$ cat config.mk
export PLATFORM = asap7
export DESIGN_NAME = seq_emit_buffer
export DESIGN_NICKNAME = d
export VERILOG_FILES = /design/src/rtl/seq_emit_buffer.sv
export SDC_FILE = /design/constraint.sdc
export NUM_CORES = 1
export LEC_CHECK = 0
export BUFFER_PORTS_ARGS = -buffer_cell BUFx2_ASAP7_75t_R
export CORE_MARGIN = 1.2
export CORE_UTILIZATION = 59
export CORNER = TC
export CTS_BUF_LIST = BUFx2_ASAP7_75t_R
export DETAILED_ROUTE_END_ITERATION = 8
export PLACE_DENSITY = 0.86
export SLEW_MARGIN = 20
export SYNTH_ARGS = -nofsm -noshare
export SYNTH_HDL_FRONTEND = slang
export SYNTH_SLANG_ARGS = --single-unit
$ cat constraint.sdc
# times in ps, capacitances in fF
create_clock -name clk -period 1265 [get_ports clk]
set_clock_uncertainty 10 [all_clocks]
set_input_delay 253 -clock clk [delete_from_list [all_inputs] [get_ports clk]]
set_output_delay 253 -clock clk [all_outputs]
set_load 2 [all_outputs]
$ cat src/rtl/seq_emit_buffer.sv
// Sequence emit buffer: FIFO between the lazy-match summary stage and the sequence encoder,
// plus head-pointer feedback and early stall. Optional per-job stats: SEQ_EMIT_BUFFER_STATS_EN.

`ifndef JOB_LEN_LOG2
`define JOB_LEN_LOG2 10
`endif
`ifndef SEQ_LL_BITS
`define SEQ_LL_BITS 16
`endif
`ifndef SEQ_ML_BITS
`define SEQ_ML_BITS 16
`endif
`ifndef SEQ_OFFSET_BITS
`define SEQ_OFFSET_BITS 17
`endif

module seq_emit_buffer #(
    parameter int DEPTH       = 16,
    parameter int STALL_SLACK = 4
) (
    input  logic                          clk,
    input  logic                          rst,
    input  logic                          i_summary_done,
    input  logic [`JOB_LEN_LOG2-1:0]      i_seq_head_ptr,
    input  logic [`SEQ_LL_BITS-1:0]       i_summary_ll,
    input  logic [`SEQ_ML_BITS-1:0]       i_summary_ml,
    input  logic [`SEQ_OFFSET_BITS-1:0]   i_summary_offset,
    input  logic                          i_summary_delim,
    input  logic                          i_summary_eoj,
    input  logic [`SEQ_ML_BITS-1:0]       i_summary_overlap_len,
    input  logic                          i_move_to_next_job,
    input  logic [`JOB_LEN_LOG2-1:0]      i_move_forward,
    output logic                          o_seq_valid,
    input  logic                          i_seq_ready,
    output logic [`SEQ_LL_BITS-1:0]       o_seq_ll,
    output logic [`SEQ_ML_BITS-1:0]       o_seq_ml,
    output logic [`SEQ_OFFSET_BITS-1:0]   o_seq_offset,
    output logic [`SEQ_ML_BITS-1:0]       o_seq_overlap_len,
    output logic                          o_seq_eoj,
    output logic                          o_seq_delim,
    output logic                          o_head_update_valid,
    output logic [`JOB_LEN_LOG2-1:0]      o_next_head_ptr,
    output logic                          o_next_job,
    output logic                          o_stall,
`ifdef SEQ_EMIT_BUFFER_STATS_EN
    output logic [15:0]                   o_job_seq_count,
    output logic [`SEQ_LL_BITS+7:0]       o_job_lit_count,
`endif
    output logic                          o_overflow
);

    localparam int AW  = $clog2(DEPTH);
    localparam int LLW = `SEQ_LL_BITS;
    localparam int MLW = `SEQ_ML_BITS;
    localparam int OFW = `SEQ_OFFSET_BITS;
    localparam int EW  = MLW + OFW + MLW + LLW + 2;

    localparam logic [AW:0] FULL_CNT = (AW+1)'(DEPTH);
    localparam logic [AW:0] STALL_TH = (AW+1)'(DEPTH - STALL_SLACK);

    logic [EW-1:0] mem [DEPTH];
    logic [AW-1:0] wr_ptr;
    logic [AW-1:0] rd_ptr;
    logic [AW:0]   count;
    logic [AW:0]   count_next;
    logic          push;
    logic          pop;
    logic [EW-1:0] wr_entry;
    logic [EW-1:0] rd_entry;

    assign o_seq_valid = (count != '0);
    assign pop         = o_seq_valid && i_seq_ready;
    // When full, a same-cycle pop frees the slot being written.
    assign push        = i_summary_done && ((count != FULL_CNT) || pop);
    assign count_next  = count + (AW+1)'(push) - (AW+1)'(pop);

    assign wr_entry = {i_summary_overlap_len, i_summary_offset, i_summary_ml,
                       i_summary_ll, i_summary_eoj, i_summary_delim};

    // Zero-gated so stale storage never shows on the outputs while empty.
    assign rd_entry = o_seq_valid ? mem[rd_ptr] : '0;

    assign {o_seq_overlap_len, o_seq_offset, o_seq_ml,
            o_seq_ll, o_seq_eoj, o_seq_delim} = rd_entry;

    always_ff @(posedge clk) begin
        if (push && !rst) begin
            mem[wr_ptr] <= wr_entry;
        end
    end

    always_ff @(posedge clk) begin
        if (rst) begin
            wr_ptr     <= '0;
            rd_ptr     <= '0;
            count      <= '0;
            o_stall    <= 1'b0;
            o_overflow <= 1'b0;
        end else begin
            if (push) begin
                wr_ptr <= wr_ptr + 1'b1;
            end
            if (pop) begin
                rd_ptr <= rd_ptr + 1'b1;
            end
            count   <= count_next;
            o_stall <= (count_next >= STALL_TH);
            if (i_summary_done && !push) begin
                o_overflow <= 1'b1;
            end
        end
    end

    // Feedback is independent of FIFO acceptance.
    always_ff @(posedge clk) begin
        if (rst) begin
            o_head_update_valid <= 1'b0;
            o_next_head_ptr     <= '0;
            o_next_job          <= 1'b0;
        end else begin
            o_head_update_valid <= i_summary_done;
            if (i_summary_done) begin
                o_next_job      <= i_move_to_next_job;
                o_next_head_ptr <= i_move_to_next_job ? '0
                                                      : i_seq_head_ptr + i_move_forward;
            end
        end
    end

`ifdef SEQ_EMIT_BUFFER_STATS_EN
    logic              stats_clear;
    logic [15:0]       seq_base;
    logic [LLW+7:0]    lit_base;
    logic [LLW+8:0]    lit_sum;

    // A push landing in the clear cycle belongs to the new job, so it counts from zero.
    always_comb begin
        seq_base = stats_clear ? '0 : o_job_seq_count;
        lit_base = stats_clear ? '0 : o_job_lit_count;
        lit_sum  = {1'b0, lit_base} + (LLW+9)'(i_summary_ll);
    end

    always_ff @(posedge clk) begin
        if (rst) begin
            stats_clear     <= 1'b0;
            o_job_seq_count <= '0;
            o_job_lit_count <= '0;
        end else begin
            stats_clear <= push && i_summary_eoj;
            if (push) begin
                o_job_seq_count <= (seq_base == 16'hFFFF) ? seq_base : seq_base + 16'd1;
                o_job_lit_count <= lit_sum[LLW+8] ? '1 : lit_sum[LLW+7:0];
            end else if (stats_clear) begin
                o_job_seq_count <= '0;
                o_job_lit_count <= '0;
            end
        end
    end
`endif

endmodule

==> results.py, run 1 <==
metrics = {
    "run_status": {
        "status": "finished with violations",
        "violations": "slew limit",
    },
    "min_path": {
        "hold_class": "flip-flop to flip-flop",
        "hp-start": "o_next_head_ptr[9]",
        "hold_depth": 1,
        "worstHoldEndpoint": "o_next_head_ptr[9]",
    },
    "place": {
        "dp_hpwl_um": 7631,
        "dp_slack_ps": 431.0,
        "place_congestion": 0.5415,
        "port_buffers": 173,
    },
    "clocking": {
        "post-cts-setup-buffer-count": 0,
        "clock-sinks": 1103,
        "cts_buffer_depth": 3,
        "htree_num_levels": 4,
        "cts_resized": 0,
        "cts_tree": "built",
        "numCtsBuffers": 188,
        "cts_hold_buf": 0,
        "root_buffer": "BUFx2",
        "clk_latency_ps": 151,
        "clk_pin_slew_worst_paths_ps": 28,
    },
    "routing": {
        "drt_iter0_markers": 1303,
        "wl_m2_um": 5495,
        "dr.pass1.iters": 6,
        "vias": 49198,
        "drt_wl_total_um": 14730,
        "viasPerCell": 7.894,
        "wl_m4_um": 1892,
        "drc_errors": 0,
        "ant_nets": 0,
        "wl_m3_um": 6944,
        "avgRoutedWirePerCell_um": 2.364,
    },
    "grt": {
        "gr-total-overflow": 0,
        "grt_pass1_wl_um": 23020,
        "first_global_vias": 45012,
        "grt_usage": 0.1187,
        "grt_start_max_net_pins": 144,
    },
    "setup_path": {
        "cp.arrival_ps": 781,
        "timing.critical_path.max_delay_family": "buffers and inverters",
        "path_class": "flip-flop to output port",
        "reg2reg_from": "count[2]",
        "cp_max_fo": 103,
        "endpoint_kind": "output port",
        "cp_slowest_cell": "DFFHQNx3",
        "startpoint_type": "flip-flop",
        "worstPathRequired_ps": 1002,
        "r2r_setup_slack_ps": 743,
        "max_stage_delay_ps": 132,
        "path_buf_inv": 3,
        "r2r_cells": 8,
        "cp_cell_sequence": "BUFx6f -> BUFx6f -> AND2x2 -> AO21x1 -> OA21x2 -> OAI21x1 -> OA211x2 -> OA21x2 -> BUFx2",
        "r2r-end": "mem[5][28]",
    },
    "power": {
        "power_density_nw_per_um2": 4110,
        "peakVddDrop_v": 0.001387,
        "p_leak_nw": 677.5,
        "totalPowerFinal_mw": 3.119,
    },
    "die": {
        "initial_core_util": 0.5950,
        "coreArea_um2": 1276,
        "die_x_um": 38.27,
        "dieArea_um2": 1465,
        "boundaryPins": 174,
        "num_rows": 132,
        "die_y_um": 38.27,
    },
    "final_layout": {
        "drive_above_1_share": 0.2739,
        "nNetsFinal": 5880,
        "diodes": 0,
        "area_delta_synth_final_pct": -0.04228,
        "post-route-util": 0.5948,
    },
    "synthesis": {
        "syn-num-nets": 5998,
        "yosys.area_share.adder": 0.001325,
        "synth_area_um2": 759.3,
        "synth_comb_area_leader": "compound AO/OA/AOI/OAI gates",
        "synthCells": 5903,
        "syn_avg_cell_area_um2": 0.1286,
        "synth_ff_type": "DFFHQNx1",
        "synth-seq-cells": 1103,
        "ys_seq_area_frac": 0.4236,
        "yosys.area_share.simple": 0.2180,
        "synth-compound-area-share": 0.2578,
        "yosys_warnings": 1,
        "yosys.area_share.xor_xnor": 0.004858,
        "async_flop_share": 0,
        "synth.distinct_cells": 39,
    },
    "timing": {
        "grt_setup_unrepaired": "no",
        "slew-limit-headroom": -0.1772,
        "finalHoldViolCount": 0,
        "max_freq_ghz": 0.9576,
        "whs_ps": 42.02,
        "worstMarginPinSlew_ps": 376.7,
        "setup-violations-final": 0,
        "period_share": 0.8255,
        "setup_tns_ps": 0,
        "slew_violations": 51,
        "worst_slack_ps": 220.7,
        "fin_crit_ps": 1044,
    },
    "flow_run": {
        "drv_cap": 0,
    },
}
## where the power goes
group	switching [mW]	leakage (nW)	internal [mW]	total [mW]
combinational	0.497	413	0.579	1.08
sequential	0.138	244	1.32	1.46
clock	0.366	20.4	0.218	0.583
total	1.00	677	2.12	3.12
## layer usage
layer  global-route usage  share of wire  up-vias
M1                      -              -    19335
M2                 0.2860           0.37    26387
M3                 0.2362           0.47     3125
M4                0.02986           0.13      351
M5                0.02714          0.027        0
M6                      0              0        0
M7                      0              0        -
## logic make-up after synthesis
kind of cell,Yosys count
compound gates,1981
xor+xnor,23
fa+ha+maj,6
buf+inv,905
flops,1103
simple gates,1885
## area by class of cell
| type | count | area [um^2] |
|---|---|---|
| clock inverter | 34 | 2.056 |
| timing repair buffer | 229 | 23.34 |
| multi-input combinational | 3895 | 366.0 |
| tap | 331 | 9.652 |
| inverter | 368 | 16.36 |
| clock buffer | 272 | 19.83 |
| sequential | 1103 | 321.7 |
| fill | 6214 | 517.0 |
## cell usage in the layout, fill, tap and decap left out, types with 19 or more instances in the layout
cell type,Yosys,routed
DFFHQNx1,1103,1099
NOR2x1,1074,1074
AO21x1,1023,1023
BUFx2,281,445
OA211x2,407,407
INVx1,365,362
NAND2x1,343,343
AO21x2,259,259
AND2x2,217,217
OA21x2,142,142
OR3x1,139,139
OAI21x1,134,134
AND3x1,84,84
INVx2,1,31
BUFx3,78,19
## Yosys cell counts, types with 14 or more instances
cell      number  area [um^2]
BUFx6f        86        12.54
OR3x1        139        12.16
AO21x1      1023        89.49
DFFHQNx1    1103        321.6
XNOR2x2       14        2.245
BUFx3         78        6.823
OA21x2       142        14.49
BUFx2        281        20.48
AO21x2       259        26.43
NAND2x1      343        30.01
BUFx12f       34        8.923
AND3x1        84        7.348
AND2x2       217        18.98
NOR2x1      1074        93.95
INVx1        365        15.97
BUFx4f        52        6.065
OAI21x1      134        15.63
OA211x2      407        47.47
## registers in the layout, indices dropped and copies added (netlist names), named ones only
register	flops
mem	1072
o_next_head_ptr	10
count	5
rd_ptr	4
wr_ptr	4
o_head_update_valid	1
o_next_job	1
o_overflow	1
o_stall	1
## metrics by stage
step,instances,cell area (um^2)
finish,6232,758.9
global route,6232,758.9
CTS,6223,755.0
detailed placement,5917,733.1
global placement,5915,732.3
floorplan,5903,759.3
## how the worst max path moves through the flow
stage | startpoint | end | slack, ps | cells after the start
6_report | flip-flop | o_seq_overlap_len[8] | 221 | 9
5_1_grt | flip-flop | o_seq_offset[5] | 205 | 9
4_1_cts | flip-flop | o_seq_offset[5] | 252 | 9
3_5_place_dp | flip-flop | o_seq_offset[5] | 431 | 9
3_3_place_gp | flip-flop | o_seq_offset[5] | 433 | 9
2_1_floorplan | i_summary_done | o_stall | 648 | 13
## worst reg2reg max path, stage delays in order, from the launching register on
cell,delay (ps)
DFFHQNx1,74
AND4x2,39
NAND2x2,19
AND3x1,31
AND4x1,35
BUFx6f,51
BUFx3,170
NOR2x1,52
AO21x1,28
Note: power is estimated with default switching activity, not from simulation.
==> run 2, diff against run 1 <==
Clock period 1265 ps to 980 ps, I/O delays scaled along.
==> run 2 against run 1 <==
Against the previous run:
- the run still ends with slew limit unresolved
- sequential cell count is the same
- worst hold slack worse by 0.059 ps
- critical path depth decreased by 1
- die area did not move
- clock power is 27% higher
- combinational power is 30% higher
- final area decreased by 0.13%
- non-clock buffer count down 2
- register-to-register slack worse by 260 ps
- sequential power increased by 29%
- wire length is 2.0% higher
- critical endpoint is now o_seq_offset[10]
==> results.py, run 2 (same netlist as run 1, synthesis figures left out) <==
metrics = {
    "timing": {
        "worstMarginPinSlew_ps": 358.3,
        "slew_violations": 80,
        "setup-violations-final": 0,
        "grt_setup_unrepaired": "no",
        "fin_crit_ps": 882.5,
        "setup_tns_ps": 0,
        "finalHoldViolCount": 0,
        "max_freq_ghz": 1.133,
        "period_share": 0.9005,
        "slew-limit-headroom": -0.1198,
    },
    "die": {
        "coreArea_um2": 1276,
        "initial_core_util": 0.5950,
        "dieArea_um2": 1465,
        "num_rows": 132,
        "die_y_um": 38.27,
        "boundaryPins": 174,
        "die_x_um": 38.27,
    },
    "power": {
        "power_density_nw_per_um2": 5309,
        "peakVddDrop_v": 0.003458,
        "totalPowerFinal_mw": 4.024,
        "p_leak_nw": 675.7,
    },
    "clocking": {
        "clock-sinks": 1103,
        "cts_resized": 0,
        "clk_latency_ps": 151,
        "numCtsBuffers": 187,
        "clk_pin_slew_worst_paths_ps": 25,
        "root_buffer": "BUFx2",
        "cts_buffer_depth": 3,
        "cts_hold_buf": 0,
        "htree_num_levels": 4,
        "post-cts-setup-buffer-count": 0,
        "cts_tree": "built",
    },
    "min_path": {
        "hold_depth": 1,
        "hold_class": "flip-flop to flip-flop",
    },
    "routing": {
        "avgRoutedWirePerCell_um": 2.415,
        "ant_nets": 0,
        "wl_m2_um": 5624,
        "drt_iter0_markers": 1176,
        "drt_wl_total_um": 15030,
        "wl_m3_um": 7078,
        "drc_errors": 0,
        "dr.pass1.iters": 4,
        "viasPerCell": 7.961,
        "vias": 49536,
        "wl_m4_um": 1932,
    },
    "place": {
        "port_buffers": 173,
        "dp_hpwl_um": 7633,
        "place_congestion": 0.5445,
        "dp.cells": 5916,
        "postPlaceCellArea_um2": 733.4,
    },
    "final_layout": {
        "final_common_cell": "DFFHQNx1",
        "final_cells": 6222,
        "drive_above_1_share": 0.2726,
        "area_delta_synth_final_pct": -0.1766,
        "reg_top3": "mem x1072, o_next_head_ptr x10, count x5",
        "regMostFlops": "mem",
        "diodes": 0,
        "layout_common_cells": "DFFHQNx1 (1099), NOR2x1 (1074), AO21x1 (1023), BUFx2 (434), OA211x2 (407)",
        "nNetsFinal": 5877,
        "largest_reg_flops": 1072,
        "fin_area_um2": 757.9,
    },
    "run_status": {
        "violations": "slew limit",
        "status": "finished with violations",
    },
    "setup_path": {
        "cp_max_fo": 144,
        "r2r_setup_slack_ps": 487,
        "startpoint_type": "flip-flop",
        "worstPathRequired_ps": 774,
        "cp.arrival_ps": 677,
        "r2r_cells": 13,
        "endpoint_kind": "output port",
        "path_class": "flip-flop to output port",
    },
    "flow_run": {
        "drv_cap": 0,
    },
    "grt": {
        "gr-total-overflow": 0,
        "grt_pass1_wl_um": 23300,
        "grt_usage": 0.1209,
        "first_global_vias": 45183,
        "grt_start_max_net_pins": 168,
    },
}
## run 2: cell count changes in the layout (fill, tap and decap cells not counted)
cell	delta
BUFx16f	+2
INVx2	+3
BUFx24	-5
INVx4	-1
INVx5	+1
BUFx2	-11
BUFx6f	+2
BUFx3	-9
BUFx10	+8
## run 2: cell type report
class                           instances  area [um^2]
Clock buffer                          261        19.03
Tap cell                              331        9.652
Timing Repair Buffer                  227        22.93
Fill cell                            6311        518.1
Sequential cell                      1103        321.7
Clock inverter                         37        2.245
Multi-Input combinational cell       3895        366.0
Inverter                              368        16.36
## run 2: power by group
part           leakage, nW  switching [mW]  internal, mW
registers              244           0.176          1.71
logic                  412           0.649         0.750
clock network         19.8           0.472         0.271
total                  676            1.30          2.73
## run 2: per-stage QoR
step	setup slack [ps]	utilization	hold slack [ps]
floorplan	419.7	-	40.65
global placement	276.3	0.5748	41.89
detailed placement	276.6	0.5748	41.72
CTS	101.1	0.5914	42.15
global route	62.23	0.5940	42.74
finish	97.48	0.5940	41.97
## run 2: worst max-delay path, stage by stage (launching register included)
cell and delay [ps]:
DFFHQNx3 125, INVx6 120, BUFx10 76, AO21x1 30, OA21x2 22, OAI21x1 11, OA211x2 42, OA21x2 27
BUFx2 23
## run 2: final timing paths
kind                                           end                from
worst max-delay path              o_seq_offset[10]           flip-flop
worst min register to register  o_next_head_ptr[8]  o_next_head_ptr[8]
worst max register to register             o_stall            count[2]
worst min-delay path            o_next_head_ptr[8]  o_next_head_ptr[8]
## run 2: metal layers
layer | up-vias | share of wire | track usage
M1 | 19323 | - | -
M2 | 26729 | 0.37 | 0.2920
M3 | 3118 | 0.47 | 0.2421
M4 | 362 | 0.13 | 0.03120
M5 | 4 | 0.026 | 0.02397
M6 | 0 | 0 | 0
M7 | - | 0 | 0
==> run 3, diff against run 2 <==
--- a/config.mk
+++ b/config.mk
@@ -12,2 +12,3 @@
 export CTS_BUF_LIST = BUFx2_ASAP7_75t_R
+export CTS_CLUSTER_SIZE = 10
 export DETAILED_ROUTE_END_ITERATION = 8
==> constraint.sdc (replaced) <==
# times in ps, capacitances in fF
create_clock -name clk -period 980 [get_ports clk]
set_clock_uncertainty 10 [all_clocks]
set_input_delay 49 -clock clk [delete_from_list [all_inputs] [get_ports clk]]
set_output_delay 49 -clock clk [all_outputs]
set_load 2 [all_outputs]
==> run 3 against run 2 <==
Against the previous run:
- the flow still finishes with violations (slew limit)
- via count increased by 6.9%
- final area increased by 6.5%
- worst hold slack got worse by 20 ps
- die area unchanged
- critical path type unchanged
- largest power group unchanged
==> results.py, run 3 (same netlist as run 1, synthesis figures left out) <==
metrics = {
    "routing": {
        "viasPerCell": 7.730,
        "dr.pass1.iters": 4,
        "vias": 52934,
        "ant_nets": 0,
        "top_layer_used": "M5",
        "wl_m2_um": 5771,
        "wl_m3_um": 7560,
        "drt_iter0_markers": 1403,
        "drc_errors": 0,
        "wl_m4_um": 2157,
        "avgRoutedWirePerCell_um": 2.314,
        "drt_wl_total_um": 15850,
    },
    "clocking": {
        "clk_pin_slew_worst_paths_ps": 25,
        "clk_latency_ps": 155,
        "clock-sinks": 1103,
        "root_buffer": "BUFx2",
        "cts_buffer_depth": 3,
        "numCtsBuffers": 186,
        "post-cts-setup-buffer-count": 0,
        "htree_num_levels": 4,
        "cts_tree": "built",
    },
    "die": {
        "coreArea_um2": 1276,
        "dieArea_um2": 1465,
        "die_y_um": 38.27,
        "boundaryPins": 174,
        "num_rows": 132,
        "die_x_um": 38.27,
        "initial_core_util": 0.5950,
    },
    "setup_path": {
        "path_class": "flip-flop to output port",
        "path_buf_inv": 4,
        "endpoint_kind": "output port",
        "cp_max_fo": 94,
        "startpoint_type": "flip-flop",
        "worstPathRequired_ps": 921,
        "cp_slowest_cell": "DFFHQNx3",
        "max_stage_delay_ps": 144,
        "worst_path_most_repeated_cell": "OA21x2",
        "timing.critical_path.max_delay_family": "buffers and inverters",
        "cp.arrival_ps": 842,
        "cp_cell_sequence": "BUFx10 -> BUFx24 -> BUFx3 -> AND2x2 -> AO21x1 -> OA21x2 -> OAI21x1 -> OA211x2 -> OA21x2 -> BUFx2",
    },
    "min_path": {
        "hold_class": "input pin to flip-flop",
    },
    "timing": {
        "worstMarginPinSlew_ps": 329.8,
        "worst_slack_ps": 78.55,
        "max_freq_ghz": 1.109,
        "fin_crit_ps": 901.4,
        "slew-limit-headroom": -0.03067,
        "setup-violations-final": 0,
        "grt_setup_unrepaired": "no",
        "setup_tns_ps": 0,
        "period_share": 0.9198,
        "finalHoldViolCount": 0,
        "slew_violations": 47,
    },
    "power": {
        "peakVddDrop_v": 0.002541,
        "power_density_nw_per_um2": 5092,
        "p_leak_nw": 732.0,
    },
    "place": {
        "dp_slack_ps": 351.7,
        "place_congestion": 0.5368,
        "dp_hpwl_um": 7482,
        "port_buffers": 173,
    },
    "final_layout": {
        "reg_top3": "mem x1072, o_next_head_ptr x10, count x5",
        "layout_common_cells": "DFFHQNx1 (1099), NOR2x1 (1074), BUFx2 (1072), AO21x1 (1023), OA211x2 (407)",
        "final_common_cell": "DFFHQNx1",
        "nNetsFinal": 6506,
        "diodes": 0,
        "area_delta_synth_final_pct": 6.289,
        "largest_reg_flops": 1072,
        "regMostFlops": "mem",
        "nFillCells": 6079,
        "drive_above_1_share": 0.3425,
    },
    "run_status": {
        "status": "finished with violations",
        "violations": "slew limit",
    },
    "grt": {
        "grt_start_max_net_pins": 167,
        "grt_usage": 0.1261,
        "first_global_vias": 47517,
        "grt_pass1_wl_um": 24430,
        "gr-total-overflow": 0,
    },
    "flow_run": {
        "drv_cap": 0,
    },
}
[run 3: cell count changes in the layout (fill, tap and decap cells not counted)]
cell,previous run,this run
BUFx3,10,15
BUFx24,6,15
INVx3,3,5
INVx5,1,0
BUFx10,16,17
BUFx6f,20,13
INVx2,34,12
BUFx2,434,1072
BUFx12f,0,1
[run 3: final timing paths]
check | start | end | slack [ps] | cells past startpoint
max | flip-flop | o_seq_offset[2] | 79 | 10
min | i_summary_offset[8] | mem[15][42] | 22 | 7
max reg2reg | count[2] | o_stall | 484 | 13
min reg2reg | rd_ptr[2] | flip-flop | 52 | 2
[run 3: through the flow]
stage / cells / power, mW / hold slack (ps) / utilization / instance area, um^2
after floorplan: 5903 / 3.132 / 40.65 / - / 759.3
after global placement: 5915 / 3.304 / 41.89 / 0.5745 / 733.0
after detailed placement: 5915 / 3.316 / 42.07 / 0.5745 / 733.0
after CTS: 6779 / 4.074 / 0.01960 / 0.6237 / 795.8
after global routing: 6848 / 4.237 / 0.3289 / 0.6325 / 807.0
final: 6848 / 4.110 / 21.85 / 0.6325 / 807.0
[run 3: cell type report]
class                      instances  area [um^2]  share of cell area
multi-input combinational       3895        366.0              0.4535
inverter                         368        16.36             0.02027
tap                              331        9.652             0.01196
clock buffer                     278        20.27             0.02511
clock inverter                    16        1.006            0.001247
sequential                      1103        321.7              0.3987
timing repair buffer             857        72.03             0.08925
[run 3: repair_timing]
| action | CTS | global route |
|---|---|---|
| hold endpoints to repair | 1103 | 531 |
| hold buffers | 570 | 51 |
| resized for setup | 0 | 0 |
[run 3: per-layer routing]
metal | GRT usage | vias to the layer above
M1 | - | 20577
M2 | 0.3082 | 28375
M3 | 0.2512 | 3582
M4 | 0.03087 | 400
M5 | 0.02443 | 0
M6 | 0 | 0
M7 | 0 | -
[run 3: report_power, final]
part	internal (mW)	switching [mW]
combinational	0.806	0.673
sequential	1.71	0.176
clock	0.283	0.466
total	2.79	1.32
[run 3: tightest hold or removal path: stages]
cell and delay [ps]:
BUFx2 16, BUFx2 19, BUFx2 19, BUFx2 18, BUFx2 17, BUFx2 30, AO21x1 29
